--- src/rtl/irq_stim_gen.sv ---
// Multi-channel interrupt stimulus generator: each channel fires its line on a PC match,
// after a programmable delay, a programmable number of times, and drops on ack or after a pulse.
module irq_stim_gen #(
    parameter int          NUM_CH   = 4,
    parameter logic [31:0] ACK_ADDR = 32'h0000_7F20,
    parameter int          DELAY_W  = 8,
    parameter int          CNT_W    = 8
) (
    input  logic               clk,
    input  logic               reset,
    input  logic               cfg_we,
    input  logic [2:0]         cfg_ch,
    input  logic [31:0]        cfg_trig_pc,
    input  logic [DELAY_W-1:0] cfg_delay,
    input  logic [CNT_W-1:0]   cfg_count,
    input  logic               cfg_pulse,
    input  logic [31:0]        macroscopic_pc,
    input  logic [31:0]        m_data_addr,
    input  logic [31:0]        m_data_wdata,
    input  logic [3:0]         m_data_byteen,
    output logic [NUM_CH-1:0]  interrupt,
    output logic               irq_any,
    output logic [15:0]        fire_total
);

    typedef enum logic [1:0] {IDLE, ARMED, WAIT, ASSERT} state_t;

    // An all-ones count means unlimited fires and is never decremented.
    function automatic logic [CNT_W-1:0] count_after_fire(input logic [CNT_W-1:0] cnt);
        return (&cnt) ? cnt : cnt - CNT_W'(1);
    endfunction

    function automatic logic [15:0] sat_add16(input logic [15:0] a, input logic [3:0] inc);
        logic [16:0] sum;
        sum = {1'b0, a} + {13'd0, inc};
        return sum[16] ? 16'hFFFF : sum[15:0];
    endfunction

    logic              ack;
    logic [NUM_CH-1:0] ack_mask;
    logic [NUM_CH-1:0] ack_vec;
    logic [NUM_CH-1:0] enter;
    logic [3:0]        fire_inc;
    logic              unused_bits;

    assign ack      = (|m_data_byteen) && (m_data_addr[31:2] == ACK_ADDR[31:2]);
    assign ack_mask = m_data_wdata[NUM_CH-1:0];
    assign ack_vec  = (ack_mask == '0) ? {NUM_CH{ack}} : ({NUM_CH{ack}} & ack_mask);

    assign unused_bits = ^{macroscopic_pc[1:0], m_data_addr[1:0], cfg_trig_pc[1:0],
                           m_data_wdata[31:NUM_CH]};

    for (genvar c = 0; c < NUM_CH; c++) begin : g_ch
        state_t             state;
        logic [31:2]        trig;
        logic [DELAY_W-1:0] delay;
        logic [DELAY_W-1:0] timer;
        logic [CNT_W-1:0]   count;
        logic [CNT_W-1:0]   count_next;
        logic               pulse;
        logic               match_prev;
        logic               irq_q;
        logic               cfg_hit;
        logic               match;
        logic               rise;
        logic               leave;

        assign cfg_hit    = cfg_we && (cfg_ch == 3'(c));
        assign match      = (macroscopic_pc[31:2] == trig);
        assign rise       = match && !match_prev;
        assign leave      = (state == ASSERT) && (pulse || ack_vec[c]);
        assign count_next = count_after_fire(count);
        assign enter[c]   = !cfg_hit &&
                            (((state == ARMED) && rise && (delay == '0)) ||
                             ((state == WAIT) && (timer == DELAY_W'(1))));
        assign interrupt[c] = irq_q;

        always_ff @(posedge clk or posedge reset) begin
            if (reset) begin
                state      <= IDLE;
                trig       <= '0;
                delay      <= '0;
                timer      <= '0;
                count      <= '0;
                pulse      <= 1'b0;
                match_prev <= 1'b0;
                irq_q      <= 1'b0;
            end else if (cfg_hit) begin
                // Reconfiguration wins over ack and trigger and restarts edge detection.
                trig       <= cfg_trig_pc[31:2];
                delay      <= cfg_delay;
                count      <= cfg_count;
                pulse      <= cfg_pulse;
                timer      <= '0;
                match_prev <= 1'b0;
                irq_q      <= 1'b0;
                state      <= (cfg_count != '0) ? ARMED : IDLE;
            end else begin
                match_prev <= match;
                case (state)
                    ARMED: begin
                        if (rise) begin
                            if (delay == '0) begin
                                state <= ASSERT;
                                irq_q <= 1'b1;
                            end else begin
                                timer <= delay;
                                state <= WAIT;
                            end
                        end
                    end
                    WAIT: begin
                        if (timer == DELAY_W'(1)) begin
                            state <= ASSERT;
                            irq_q <= 1'b1;
                        end else begin
                            timer <= timer - DELAY_W'(1);
                        end
                    end
                    ASSERT: begin
                        if (leave) begin
                            irq_q <= 1'b0;
                            count <= count_next;
                            state <= (count_next != '0) ? ARMED : IDLE;
                        end
                    end
                    default: state <= IDLE;
                endcase
            end
        end
    end

    always_comb begin
        fire_inc = '0;
        for (int i = 0; i < NUM_CH; i++) begin
            fire_inc = fire_inc + 4'(enter[i]);
        end
    end

    always_ff @(posedge clk or posedge reset) begin
        if (reset) begin
            fire_total <= '0;
        end else begin
            fire_total <= sat_add16(fire_total, fire_inc);
        end
    end

    assign irq_any = |interrupt;

endmodule

--- config.mk ---
export PLATFORM = ihp-sg13g2
export DESIGN_NAME = irq_stim_gen
export DESIGN_NICKNAME = d
export VERILOG_FILES = /design/src/rtl/irq_stim_gen.sv
export SDC_FILE = /design/constraint.sdc
export NUM_CORES = 1
export LEC_CHECK = 0
export BUFFER_PORTS_ARGS = -buffer_cell sg13g2_buf_1
export CAP_MARGIN = 15
export CORE_MARGIN = 20
export CORE_UTILIZATION = 25
export DETAILED_ROUTE_END_ITERATION = 6
export PLACE_DENSITY = 0.38
export SYNTH_ARGS = -nofsm -noshare
export SYNTH_HDL_FRONTEND = slang
export SYNTH_SLANG_ARGS = --single-unit
--- constraint.sdc ---
create_clock -name clk -period 16.2 [get_ports clk]
set_input_delay 2.43 -clock clk [delete_from_list [all_inputs] [get_ports clk]]
set_output_delay 2.43 -clock clk [all_outputs]
set_load 0.01 [all_outputs]
# After elaboration in Yosys (flattened, before gate mapping)
# Index checks and enable logic that the tools add are counted.
[word_totals]
out_inout_bits = 21
register_bits = 252
elab_cells = 283
[classes]
addsub = 12
n_reduce_logical = 94
bitwise_logic = 1
n_eq_ne = 48
muxes = 95
[ops]
columns = ["operator", "n"]
rows = [
  ["two-way mux 8 bit", 32],
  ["equality test 30 bit", 4],
  ["case mux 8 bit (2 select lines)", 4],
  ["subtractor 8 x 1 -> 8 bit (second input constant)", 8],
  ["inequality test 3 bit (second input constant)", 16],
  ["nonzero test 8 bit", 5],
  ["two-way mux 1 bit", 33],
  ["equality test 8 x 1 -> 1 bit (second input constant)", 4],
  ["zero test 8 bit", 4],
  ["two-way mux 2 bit", 16],
  ["AND reduction 8 bit", 4],
  ["equality test 30 x 13 -> 1 bit (second input constant)", 1],
  ["logical AND 1 bit", 29],
  ["inequality test 3 x 2 -> 1 bit (second input constant)", 8],
  ["case mux 2 bit (3 select lines)", 4],
  ["AND reduction 5 bit", 4],
  ["adder 16 x 4 -> 17 bit", 1],
  ["equality test 2 bit (second input constant)", 8],
  ["two-way mux 16 bit", 1],
  ["AND reduction 4 bit", 4],
  ["nonzero test 2 bit", 8],
  ["nonzero test 4 bit", 4],
  ["case mux 1 bit (3 select lines)", 4],
  ["AND reduction 3 bit", 4],
  ["other kinds (15)", 40],
]

# Depth between registers and ports, before layout
# Gate-level depths: netlist of the first run.
[depth]
depth_word = 11
depth_mapped = 14
depth_no_buf = 10

# Worst setup path after synthesis of the first run
# OpenSTA, ideal clock, no wires.
[synth_path]
path_type = "input -> register"
start = "input port macroscopic_pc[4]"
end = "register fire_total[3]"
slack_ps = 11996
arrival_time_ps = 4077
cell_stages = 14
path_cell_list = "buf_2 xor2_1 nor4_1 nand4_1 or4_1 a21o_1 buf_1 a21oi_1 and4_1 nor4_2 or4_1 buf_4 buf_8 o21ai_1"
[synth_via]
elab_chain_cells = 11
word_cells_on_any_way = 29
classes_between = "add/sub (4); eq/ne (4); mux (1); reduce/logical (20)"
[synth_lines]
columns = ["item", "line_no", "source"]
rows = [
  ["start: declaration", "17", "input logic [31:0] macroscopic_pc,"],
  ["equality test 30 bit", "69", "assign match = (macroscopic_pc[31:2] == trig);"],
  ["logical AND 1 bit", "70", "assign rise = match && !match_prev;"],
  ["logical AND 1 bit (2 in series)", "74", "(((state == ARMED) && rise && (delay == '0)) ||"],
  ["logical OR 1 bit", "74", ""],
  ["logical AND 1 bit", "73", "assign enter[c] = !cfg_hit &&"],
  ["adder 1 x 1 -> 2 bit", "136", "fire_inc = fire_inc + 4'(enter[i]);"],
  ["adder 2 x 1 -> 3 bit", "136", ""],
  ["adder 3 x 1 -> 4 bit (*)", "136", ""],
  ["adder 16 x 4 -> 17 bit (*)", "35", "sum = {1'b0, a} + {13'd0, inc};"],
  ["two-way mux 16 bit (*)", "36", "return sum[16] ? 16'hFFFF : sum[15:0];"],
  ["end signal: assignment", "144", "fire_total <= sat_add16(fire_total, fire_inc);"],
  ["end: declaration", "23", "output logic [15:0] fire_total"],
]
# Mark *: on every way between the ends. The rest lies on a longest branch, timed or not.
# A chain may end at the register's enable or synchronous reset.

# Final worst setup path of the first run
[layout_path]
start = "input port macroscopic_pc[8]"
end = "register fire_total[14]"
# Same word-level chain as after synthesis.

==> summary.md, run 1 <==
| Metric | Value |
|---|---|
| Status | `complete, no violations` |
| Area growth from synthesis to layout | `12.1%` |
| Final setup margin | `10850 ps` |
| Slowest cell on the critical path | `nand4_1` |
| Total of max-cap violations | `0` |
| Core area | `95500 um^2` |
| Height of the die | `352 um` |
| Share of the synthesized area in the top cell type | `50.6%` |
| Post-synth top area cell | `dfrbpq_1` |
| Leak | `4410 nW` |
| CP bufs+invs | `4` |
| Final WL | `59200 um` |
| Worst-Margin Slew | `561 ps` |
| Leading register cell type out of synthesis | `dfrbpq_1` |
| RSZ-0062 raised after global routing | `false` |
| Via Count | `10071` |
| Crit path time final | `5350 ps` |
| Seq pwr share | `a little under three fifths` |
| Logic pwr share | `16.2%` |
| Final ANT Viol Nets | `0` |
| Proportion of layout cells with a drive suffix above 1 | `3.25%` |
| Clock latency at the later pin of the worst-skew pair | `around 270 ps` |
| Die area | `124000 um^2` |
| Metal2 WL | `28100 um` |
| CP Launch Type | `input pin` |
| Final hold slack | `303 ps` |
| Cell Area, Synth | `24400 um^2` |
| Routed vias/inst | `6.54` |
| 1st-iter DRT viols | `406` |
| Placed cell count | `1497` |
| CP delay by family, top | `simple AND/OR/NAND/NOR gates` |
| Final instance area | `27400 um^2` |
| Power per Cell Area | `74.7 nW/um^2` |
| Width of the die | `352 um` |
| Drc violations | `0` |
| Clock skew | `8.82 ps` |
| Layout Cells excl Fill | `1539` |
| Number of diodes | `0` |
| # rows | `81` |
| Sw Pwr | `0.000465 W` |
| Final Hold Fails | `0` |
| Routed len/inst | `between 30 and 40 um` |
| Well Taps | `0` |
| TritonCTS clock tree | `done` |
| Critical Path RT | `16350 ps` |
| Total gr overflow | `0` |
| P_int | `0.00157 W` |
| Pin count of the biggest net entering global routing | `9` |
| Switching fraction of total power | `22.8%` |
| Post-CTS sizing | `0` |
| Worst vdd ir | `~0.00089 V` |
| Wire length on Metal3 | `30700 um` |
| DP Worst Slack | `10500 ps` |
| Max-slew violations | `0` |
| GR Util All Layers | `6.18%` |
| Max-fanout violation count | `0` |
| Fin crit share | `between 30% and 40%` |
| Data arrival, critical path | `5500 ps` |
| Post-Route Setup TNS | `0 ps` |
| Synth Register Bits | `252` |
| H-tree level count | `3` |
| Hpwl dp | `47000 um` |
| Synthesized instance count | `~1300` |
| Yosys warns | `1` |
| # port buffers | `141` |
| Crit path cell chain | `buf_1, xnor2_1, nand4_1, nor4_1, nand4_1, nand2_1, a21o_1, a221oi_1, nor4_2, buf_1, buf_1, buf_1, nor3_2, mux2_1` |
| First-pass GRT wire length | `86000 um` |
| Metal4 WL | `between 300 and 400 um` |
| Mapped Avg Cell Area | `18.2 um^2` |
| Count of unique library cells instantiated by Yosys | `33` |
| Ports | `176` |
| Register area share after synthesis | `50.6%` |
| Placer Congestion | `0.499` |
| Syn_nets | `between 1000 and 1500` |
| Reg clk slew, reported paths | `roughly 30 ps` |
| Number of hold buffers added after cts | `0` |
| Initial antenna violation count | `0` |
| Drt first pass iters | `4` |
| Total CTS buffers | `between 40 and 50` |
| Slowest stage delay, CP | `480 ps` |
| Maximum clock insertion buffer count | `3` |
| Placed cell area | `25500 um^2` |
| CP Capture Type | `register` |
| WS Path Type | `in -> reg` |
| Post-CTS Setup Bufs | `0` |
| Vias in the first global route | `11122` |
| Max Clk Rate | `around 190 MHz` |
| Hold crit path type | `reg -> reg` |
| Most frequent CP cell | `buf_1` |
| Slew margin rel. | `77.6%` |
| CTS sink count | `252` |
| Final net count | `1695` |
| Count of final setup violators | `0` |
| Worst Path Max Fanout | `7` |
| Part of the power in the clock network | `28.0%` |
| Clock root buffer | `buf_16` |
| Initial cell density of the core | `25.6%` |
| Largest cells by area after synthesis | `dfrbpq_1 (51%), mux2_1 (12%), o21ai_1 (5.3%)` |
==> flip-flops by register name, summed over array words and instances (netlist names) <==
register / cells
g_ch.irq_q: 4
g_ch.pulse: 4
g_ch.match_prev: 4
fire_total: 16
g_ch.timer: 32
g_ch.delay: 32
g_ch.state: 8
g_ch.trig: 120
g_ch.count: 32
==> Yosys cell counts, types with 17 or more instances <==
| cell | instances |
|---|---|
| a21oi_1 | 60 |
| xor2_1 | 64 |
| a22oi_1 | 35 |
| and2_1 | 28 |
| nand3_1 | 34 |
| xnor2_1 | 66 |
| mux2_1 | 163 |
| inv_1 | 37 |
| nor2_1 | 81 |
| buf_1 | 74 |
| nor2b_1 | 23 |
| dfrbpq_1 | 252 |
| nand2b_1 | 17 |
| nand2_1 | 68 |
| nand4_1 | 34 |
| o21ai_1 | 142 |
| nor4_1 | 49 |
| nor3_1 | 35 |
==> per-stage QoR <==
step | total power, W | util (%)
after detailed placement | 0.00148 | 26.7
final | 0.00204 | 28.6
after floorplan | 0.00138 | -
after CTS | 0.00205 | 28.6
after global routing | 0.00213 | 28.6
after global placement | 0.00148 | 26.7
==> metal layers <==
layer,track usage (%),vias to the layer above,share of wire [%]
Metal5,0,-,0
Metal4,0.00340,0,0.67
Metal3,11.8,63,52
Metal2,13.0,4661,47
Metal1,-,5347,-
==> cell families (layout without fill, tap and decap cells) <==
logic type | count (synthesis) | count (layout) | synth area share [%]
flops | 252 | 252 | 50.6
buf+inv | 122 | 322 | 3.64
simple gates | 422 | 422 | 16.2
xor+xnor | 130 | 130 | 7.73
mux | 163 | 163 | 12.1
compound gates | 250 | 250 | 9.77
==> final timing paths <==
kind	from	end	slack, ps	cells past startpoint
max in group asynchronous	reset	g_ch[2].trig[18]	12410	7
worst max register to register	g_ch[2].trig[8]	fire_total[14]	12980	13
worst min register to register	g_ch[2].timer[4]	g_ch[2].timer[4]	300	2
worst max-delay path	macroscopic_pc[8]	fire_total[14]	10850	14
min in group asynchronous	reset	g_ch[2].count[2]	2710	3
worst min-delay path	g_ch[2].timer[4]	g_ch[2].timer[4]	300	2
==> power by group through the flow <==
stage	sequential [W]	clock, W	combinational, W
after floorplan	0.00112	0	0.000257
after global placement	0.00115	0	0.000335
after detailed placement	0.00115	0	0.000333
after CTS	0.00114	0.000578	0.000335
after global routing	0.00116	0.000602	0.000375
final	0.00114	0.000573	0.000331
==> final cells by class <==
class,instances,area (um^2)
Clock buffer,41,1860
Clock inverter,1,10.9
Fill cell,6345,68200
Inverter,37,201
Multi-Input combinational cell,965,11200
Sequential cell,252,12300
Timing Repair Buffer,243,1760
==> cells in the final DEF (no fill, tap or decap), drive strengths merged <==
cell | Yosys | layout
a21o | 9 | 9
and2 | 28 | 28
nor2 | 81 | 81
and4 | 5 | 5
and3 | 5 | 5
nand2 | 69 | 69
o21ai | 142 | 142
or3 | 10 | 10
xor2 | 64 | 64
or4 | 12 | 12
nor3 | 37 | 37
dfrbpq | 252 | 252
nand3 | 34 | 34
nand2b | 17 | 17
a22oi | 35 | 35
a21oi | 61 | 61
nor4 | 53 | 53
nand3b | 7 | 7
inv | 37 | 38
nor2b | 23 | 23
buf | 85 | 284
or2 | 7 | 7
xnor2 | 66 | 66
mux2 | 163 | 163
a221oi | 3 | 3
nand4 | 34 | 34
==> worst reg2reg max path, stage delays in order, from the launching register on <==
cell,delay (ps)
dfrbpq_1,190
xnor2_1,220
nand4_1,330
nor4_1,370
nand4_1,480
nand2_1,260
a21o_1,150
a221oi_1,100
nor4_2,260
buf_1,200
buf_1,170
buf_1,170
nor3_2,80
mux2_1,140
Power figures use the tool's default switching activity.
==> run 2, diff against run 1 <==
- clock period: 16.2 -> 5.3 ns (I/O delays scaled with it)
==> summary.md, run 2 (synthesized netlist as in run 1, its figures left out) <==
| Metric | Value |
|---|---|
| Reg clk slew, reported paths | `20 ps` |
| Placer Congestion | `0.502` |
| Fin crit share | `64.7%` |
| Final WL | `~60000 um` |
| Via Count | `10322` |
| Leak | `4400 nW` |
| Biggest register | `g_ch.trig` |
| Metal4 WL | `a little under 500 um` |
| Routed vias/inst | `about 6.7` |
| Worst R2R Start | `g_ch[2].trig[8]` |
| Die area | `124000 um^2` |
| Total gr overflow | `0` |
| GR Util All Layers | `6.28%` |
| Hold crit path type | `reg -> reg` |
| Crit path cell chain | `buf_1, xnor2_1, nand4_1, nor4_1, nand4_1, nand2_1, a21o_1, a221oi_1, nor4_2, buf_1, buf_1, or3_1, nand3_1` |
| Slowest stage delay, CP | `470 ps` |
| CP Capture Type | `register` |
| Critical Path RT | `~5400 ps` |
| Number of hold buffers added after cts | `0` |
| Total CTS buffers | `41` |
| Crit path time final | `3430 ps` |
| CP delay by family, top | `simple AND/OR/NAND/NOR gates` |
| Seq pwr share | `55.9%` |
| Final Core Density | `between 20 and 30%` |
| Metal2 WL | `28000 um` |
| Data arrival, critical path | `between 3000 and 4000 ps` |
| Max Clk Rate | `292 MHz` |
| Hold path start | `g_ch[0].count[7]` |
| Clock root buffer | `buf_16` |
| Sw Pwr | `0.00142 W` |
| Slowest cell on the critical path | `nand4_1` |
| Final net count | `1700` |
| P_int | `0.00481 W` |
| Drc violations | `0` |
| Worst reg2reg path endpoint | `fire_total[6]` |
| Slew margin rel. | `roughly three quarters` |
| # rows | `~80` |
| Tot Pwr | `0.00624 W` |
| Width of the die | `352 um` |
| Area growth from synthesis to layout | `12.2%` |
| Register-to-Register Path Depth | `12` |
| RSZ-0062 raised after global routing | `false` |
| Largest register FFs | `120` |
| CP Launch Type | `input pin` |
| Vias in the first global route | `11305` |
| Hold Path Sink | `g_ch[0].count[7]` |
| Power per Cell Area | `228 nW/um^2` |
| Initial cell density of the core | `25.6%` |
| Hpwl dp | `47400 um` |
| Layout Cells excl Fill | `1544` |
| Pin count of the biggest net entering global routing | `9` |
| Worst vdd ir | `0.00457 V` |
| Final ANT Viol Nets | `0` |
| Post-CTS Setup Bufs | `0` |
| WS Path Type | `in -> reg` |
| Max-slew violations | `0` |
| CTS sink count | `252` |
| Wire length on Metal3 | `31400 um` |
| Switching fraction of total power | `22.8%` |
| Logic pwr share | `16.2%` |
| Worst-Margin Slew | `627 ps` |
| Clock latency at the later pin of the worst-skew pair | `270 ps` |
| Number of diodes | `0` |
| Hold path depth | `2` |
| 1st-iter DRT viols | `355` |
| Commonest non-fill, non-tap cell in the layout | `dfrbpq_1` |
| CP bufs+invs | `3` |
| Well Taps | `0` |
| Part of the power in the clock network | `about 28%` |
| Status | `complete, no violations` |
| Worst Path Max Fanout | `8` |
| H-tree level count | `3` |
| Proportion of layout cells with a drive suffix above 1 | `3.24%` |
| Routed len/inst | `38.7 um` |
| Count of final setup violators | `0` |
| Height of the die | `about 350 um` |
| Drt first pass iters | `4` |
| Total of max-cap violations | `0` |
| Placed cell count | `1502` |
| Initial antenna violation count | `0` |
| Max-fanout violation count | `0` |
| TritonCTS clock tree | `done` |
| Post-CTS sizing | `0` |
| Maximum clock insertion buffer count | `3` |
| # port buffers | `141` |
| Ports | `176` |
| Clock skew | `between 3 and 4 ps` |
| Core area | `~96000 um^2` |
| Final Hold Fails | `0` |
| Commonest non-fill, non-tap cells in the layout | `dfrbpq_1 (252), buf_1 (248), mux2_1 (163), o21ai_1 (142), nor2_1 (81)` |
| Final hold slack | `301 ps` |
| First-pass GRT wire length | `approximately 88000 um` |
| Most frequent CP cell | `buf_1` |
| FF-to-FF setup slack | `~2400 ps` |
| Post-Route Setup TNS | `0 ps` |
-- run 2: cell count changes in the layout (fill, tap and decap cells not counted), sizes merged --
cell	delta
buf	+5
-- run 2: metrics by stage --
step / setup WS (ps) / cell area [um^2]
6_report: 1870 / 27400
4_1_cts: 1820 / 27400
3_5_place_dp: 1490 / 25500
5_1_grt: 1500 / 27400
2_1_floorplan: 38.8 / 24400
3_3_place_gp: 1540 / 25500
-- run 2: how the worst max path moves through the flow --
| stage | from | endpoint | cells after the start |
|---|---|---|---|
| after detailed placement | macroscopic_pc[4] | fire_total[3] | 12 |
| after global routing | macroscopic_pc[4] | fire_total[10] | 13 |
| final | macroscopic_pc[8] | fire_total[6] | 13 |
| after CTS | macroscopic_pc[4] | fire_total[3] | 12 |
| after floorplan | reset | fire_total[0] | 1 |
| after global placement | macroscopic_pc[4] | fire_total[3] | 12 |
-- run 2: metal layers --
| layer | vias to the layer above | share of wire (%) | track usage [%] |
|---|---|---|---|
| Metal2 | 4849 | 47 | 13.1 |
| Metal4 | 0 | 0.82 | 0 |
| Metal5 | - | 0 | 0 |
| Metal3 | 102 | 52 | 12.0 |
| Metal1 | 5371 | - | - |
-- run 2: power groups by stage --
stage / clock network (W) / logic [W] / registers (W)
after floorplan: 0 / 0.000786 / 0.00343
after global placement: 0 / 0.00102 / 0.00350
after detailed placement: 0 / 0.00102 / 0.00350
after CTS: 0.00177 / 0.00102 / 0.00349
after global routing: 0.00184 / 0.00114 / 0.00354
final: 0.00174 / 0.00101 / 0.00349
-- run 2: worst min-delay path, delay by kind of cell, from the launching register on --
family | cells | cell delay, ps
AOI/OAI and AO/OA | 2 | 90
DFF | 1 | 180
-- run 2: cell type report --
class	instances	area, um^2
Clock buffer	41	1860
Clock inverter	1	10.9
Fill cell	6342	68100
Inverter	37	201
Multi-Input combinational cell	965	11200
Sequential cell	252	12300
Timing Repair Buffer	248	1800
==> run 3, diff against run 2 <==
- ABC_AREA: unset -> 1
- PLACE_DENSITY: 0.38 -> 0.39
- clock period: 5.3 -> 3.1 ns (I/O delays scaled with it)
==> summary.md, run 3 <==
| Metric | Value |
|---|---|
| Final setup margin | `roughly 240 ps` |
| Crit path from | `macroscopic_pc[20]` |
| CP bufs+invs | `6` |
| Routed vias/inst | `approximately 5.9` |
| Initial cell density of the core | `roughly a quarter` |
| Width of the die | `around 360 um` |
| Worst-Margin Slew | `337 ps` |
| Fill count | `6725` |
| Largest register FFs | `120` |
| Number of diodes | `0` |
| Ports | `roughly 180` |
| Xor and xnor fraction of the mapped netlist area | `6.32%` |
| Worst R2R Start | `g_ch[0].trig[14]` |
| Core area | `97900 um^2` |
| Leading register cell type out of synthesis | `dfrbpq_1` |
| GR Util All Layers | `6.20%` |
| Commonest non-fill, non-tap cell in the layout | `nand2_1` |
| Clock latency at the later pin of the worst-skew pair | `around 270 ps` |
| CP Capture Type | `register` |
| Crit path cell chain | `buf_4, inv_2, a22oi_1, nand2_1, nor4_2, nand4_1, buf_2, nor2b_2, nand2_2, o21ai_1, buf_2, a21oi_2, nor2b_2, nor2b_2, nor3_2, nand4_1, nor3_2, nand3_1, nor3_2, nand4_1, buf_4, buf_8, nand2_1` |
| Via Count | `11959` |
| Share of the synthesized area in the top cell type | `49.3%` |
| Fin crit share | `between 90 and 100%` |
| Synth cell count leaders | `nand2_1 (328), o21ai_1 (262), dfrbpq_1 (252)` |
| Area growth from synthesis to layout | `15.4%` |
| Drc violations | `0` |
| Leak | `4420 nW` |
| Die area | `127000 um^2` |
| 1st-iter DRT viols | `455` |
| Reg clk slew, reported paths | `20 ps` |
| Total of max-cap violations | `0` |
| Total gr overflow | `0` |
| Initial antenna violation count | `0` |
| Commonest non-fill, non-tap cells in the layout | `nand2_1 (322), buf_1 (317), o21ai_1 (262), dfrbpq_1 (252), inv_1 (216)` |
| Synthesized instance count | `between 1500 and 2000` |
| Register area share after synthesis | `49.3%` |
| Number of hold buffers added after cts | `0` |
| Clock skew | `6.05 ps` |
| Yosys warns | `1` |
| Cell Area, Synth | `around 25000 um^2` |
| H-tree level count | `3` |
| Worst vdd ir | `0.00664 V` |
| Hold path start | `g_ch[2].trig[28]` |
| Routed len/inst | `a little over 30 um` |
| Count of final setup violators | `0` |
| Vias in the first global route | `12644` |
| Max-fanout violation count | `0` |
| Placer Congestion | `0.505` |
| CP delay by family, top | `simple AND/OR/NAND/NOR gates` |
| Worst Path Max Fanout | `5` |
| Hold crit path type | `reg -> reg` |
| Synth Register Bits | `252` |
| DP Worst Slack | `-125 ps` |
| Final WL | `60900 um` |
| Syn_nets | `1843` |
| Pin count of the biggest net entering global routing | `9` |
| Compound-gate portion of the synthesized area | `14.8%` |
| Data arrival, critical path | `around 3000 ps` |
| Biggest register | `g_ch.trig` |
| Hpwl dp | `49200 um` |
| FF-to-FF setup slack | `350 ps` |
| TritonCTS clock tree | `done` |
| Dominant cell by count in the synthesized netlist | `nand2_1` |
| Drt first pass iters | `4` |
| CTS sink count | `252` |
| Status | `complete, no violations` |
| Total CTS buffers | `41` |
| Final ANT Viol Nets | `0` |
| Simple-gate share of the synthesized area | `20.8%` |
| Mapped Avg Cell Area | `14.8 um^2` |
| Grt peak-use layer | `Metal2` |
| CP Launch Type | `input pin` |
| Critical Path RT | `3250 ps` |
| Mux cell area share after synthesis | `0.145%` |
| # rows | `82` |
| Main combinational cell family by area after synthesis | `simple AND/OR/NAND/NOR gates` |
| Metal3 usage | `11.1%` |
| Slew margin rel. | `86.6%` |
| Grt Metal2 use | `between 10% and 20%` |
| Crit path time final | `about 2900 ps` |
| Largest cells by area after synthesis | `dfrbpq_1 (49%), nand2_1 (9.5%), o21ai_1 (9.5%)` |
| Slowest cell on the critical path | `nand4_1` |
| Metal4 Usage GRT | `0%` |
| Post-Route Setup TNS | `0 ps` |
| Power per Cell Area | `392 nW/um^2` |
| Height of the die | `356 um` |
| WS Path Type | `in -> reg` |
| Placed cell count | `approximately 2000` |
| Clock root buffer | `buf_16` |
| First-pass GRT wire length | `approximately 91000 um` |
| Multi-input logic area | `between 10000 and 15000 um^2` |
| Max Clk Rate | `350 MHz` |
| Max-slew violations | `0` |
| # port buffers | `141` |
| Proportion of layout cells with a drive suffix above 1 | `7.71%` |
| Post-synth top area cell | `dfrbpq_1` |
| Maximum clock insertion buffer count | `3` |
| Count of unique library cells instantiated by Yosys | `37` |
| Slowest stage delay, CP | `190 ps` |
| Layout Cells excl Fill | `2011` |
| Final net count | `2167` |
| Final Hold Fails | `0` |
| Sequential Area | `12300 um^2` |
| Well Taps | `0` |
run 3: cell types whose count changed after synthesis, sizes merged, moves of 19 or more:
cell | before | now
nor4 | 53 | 30
o21ai | 142 | 262
xnor2 | 66 | 91
nand2 | 69 | 346
and2 | 28 | 7
inv | 37 | 228
xor2 | 64 | 18
nor3 | 37 | 18
mux2 | 163 | 2
nor2 | 81 | 131
a22oi | 35 | 64
run 3: metal layers:
metal | vias up | wire length (um)
Metal5 | - | 1
Metal1 | 6368 | -
Metal2 | 5498 | 30800
Metal3 | 91 | 29600
Metal4 | 2 | 512
run 3: logic make-up (layout without fill, tap and decap cells):
group	count (synthesis)	count (layout)
XOR/XNOR	109	109
AND/OR/NAND/NOR	630	630
AO/OA/AOI/OAI	388	388
flip-flops	252	252
multiplexers	2	2
buffers and inverters	307	630
run 3: cell type report:
class / instances / share of cell area, %
sequential: 252 / 42.8
clock inverter: 1 / 0.0377
inverter: 228 / 4.42
timing repair buffer: 360 / 9.66
multi-input combinational: 1129 / 36.7
clock buffer: 41 / 6.44
run 3: final timing paths:
kind | endpoint | depth (start not counted)
setup / recovery | fire_total[2] | 23
hold / removal | g_ch[2].trig[28] | 2
setup reg to reg | fire_total[2] | 25
hold reg to reg | g_ch[2].trig[28] | 2
max in group asynchronous | g_ch[2].trig[23] | 6
min in group asynchronous | g_ch[3].delay[5] | 2
run 3: through the flow:
step | area (um^2) | hold slack (ps) | utilization, % | power [W]
CTS | 28800 | 292 | 29.4 | 0.0114
floorplan | 25000 | 268 | - | 0.00765
global placement | 26900 | 277 | 27.5 | 0.00834
detailed placement | 26900 | 284 | 27.5 | 0.00835
global route | 28900 | 304 | 29.5 | 0.0119
finish | 28900 | 287 | 29.5 | 0.0113
run 3: worst register-to-register path, delay by kind of cell, from the launching register on:
family	cells	stage delay (ps)
XOR/XNOR	1	130
flip-flops	1	180
buffers and inverters	4	370
AND/OR/NAND/NOR	19	1830
AO/OA/AOI/OAI	1	100
run 3: where the power goes:
part	internal, W	total [W]	switching (W)
logic	0.000953	0.00241	0.00146
clock network	0.00193	0.00297	0.00104
registers	0.00551	0.00592	0.000416
run 3: repair_timing:
action / 4_1_cts / 5_1_grt
setup buffers: 0 / 5
setup endpoints to repair: 0 / 16
gates resized for setup: 0 / 31
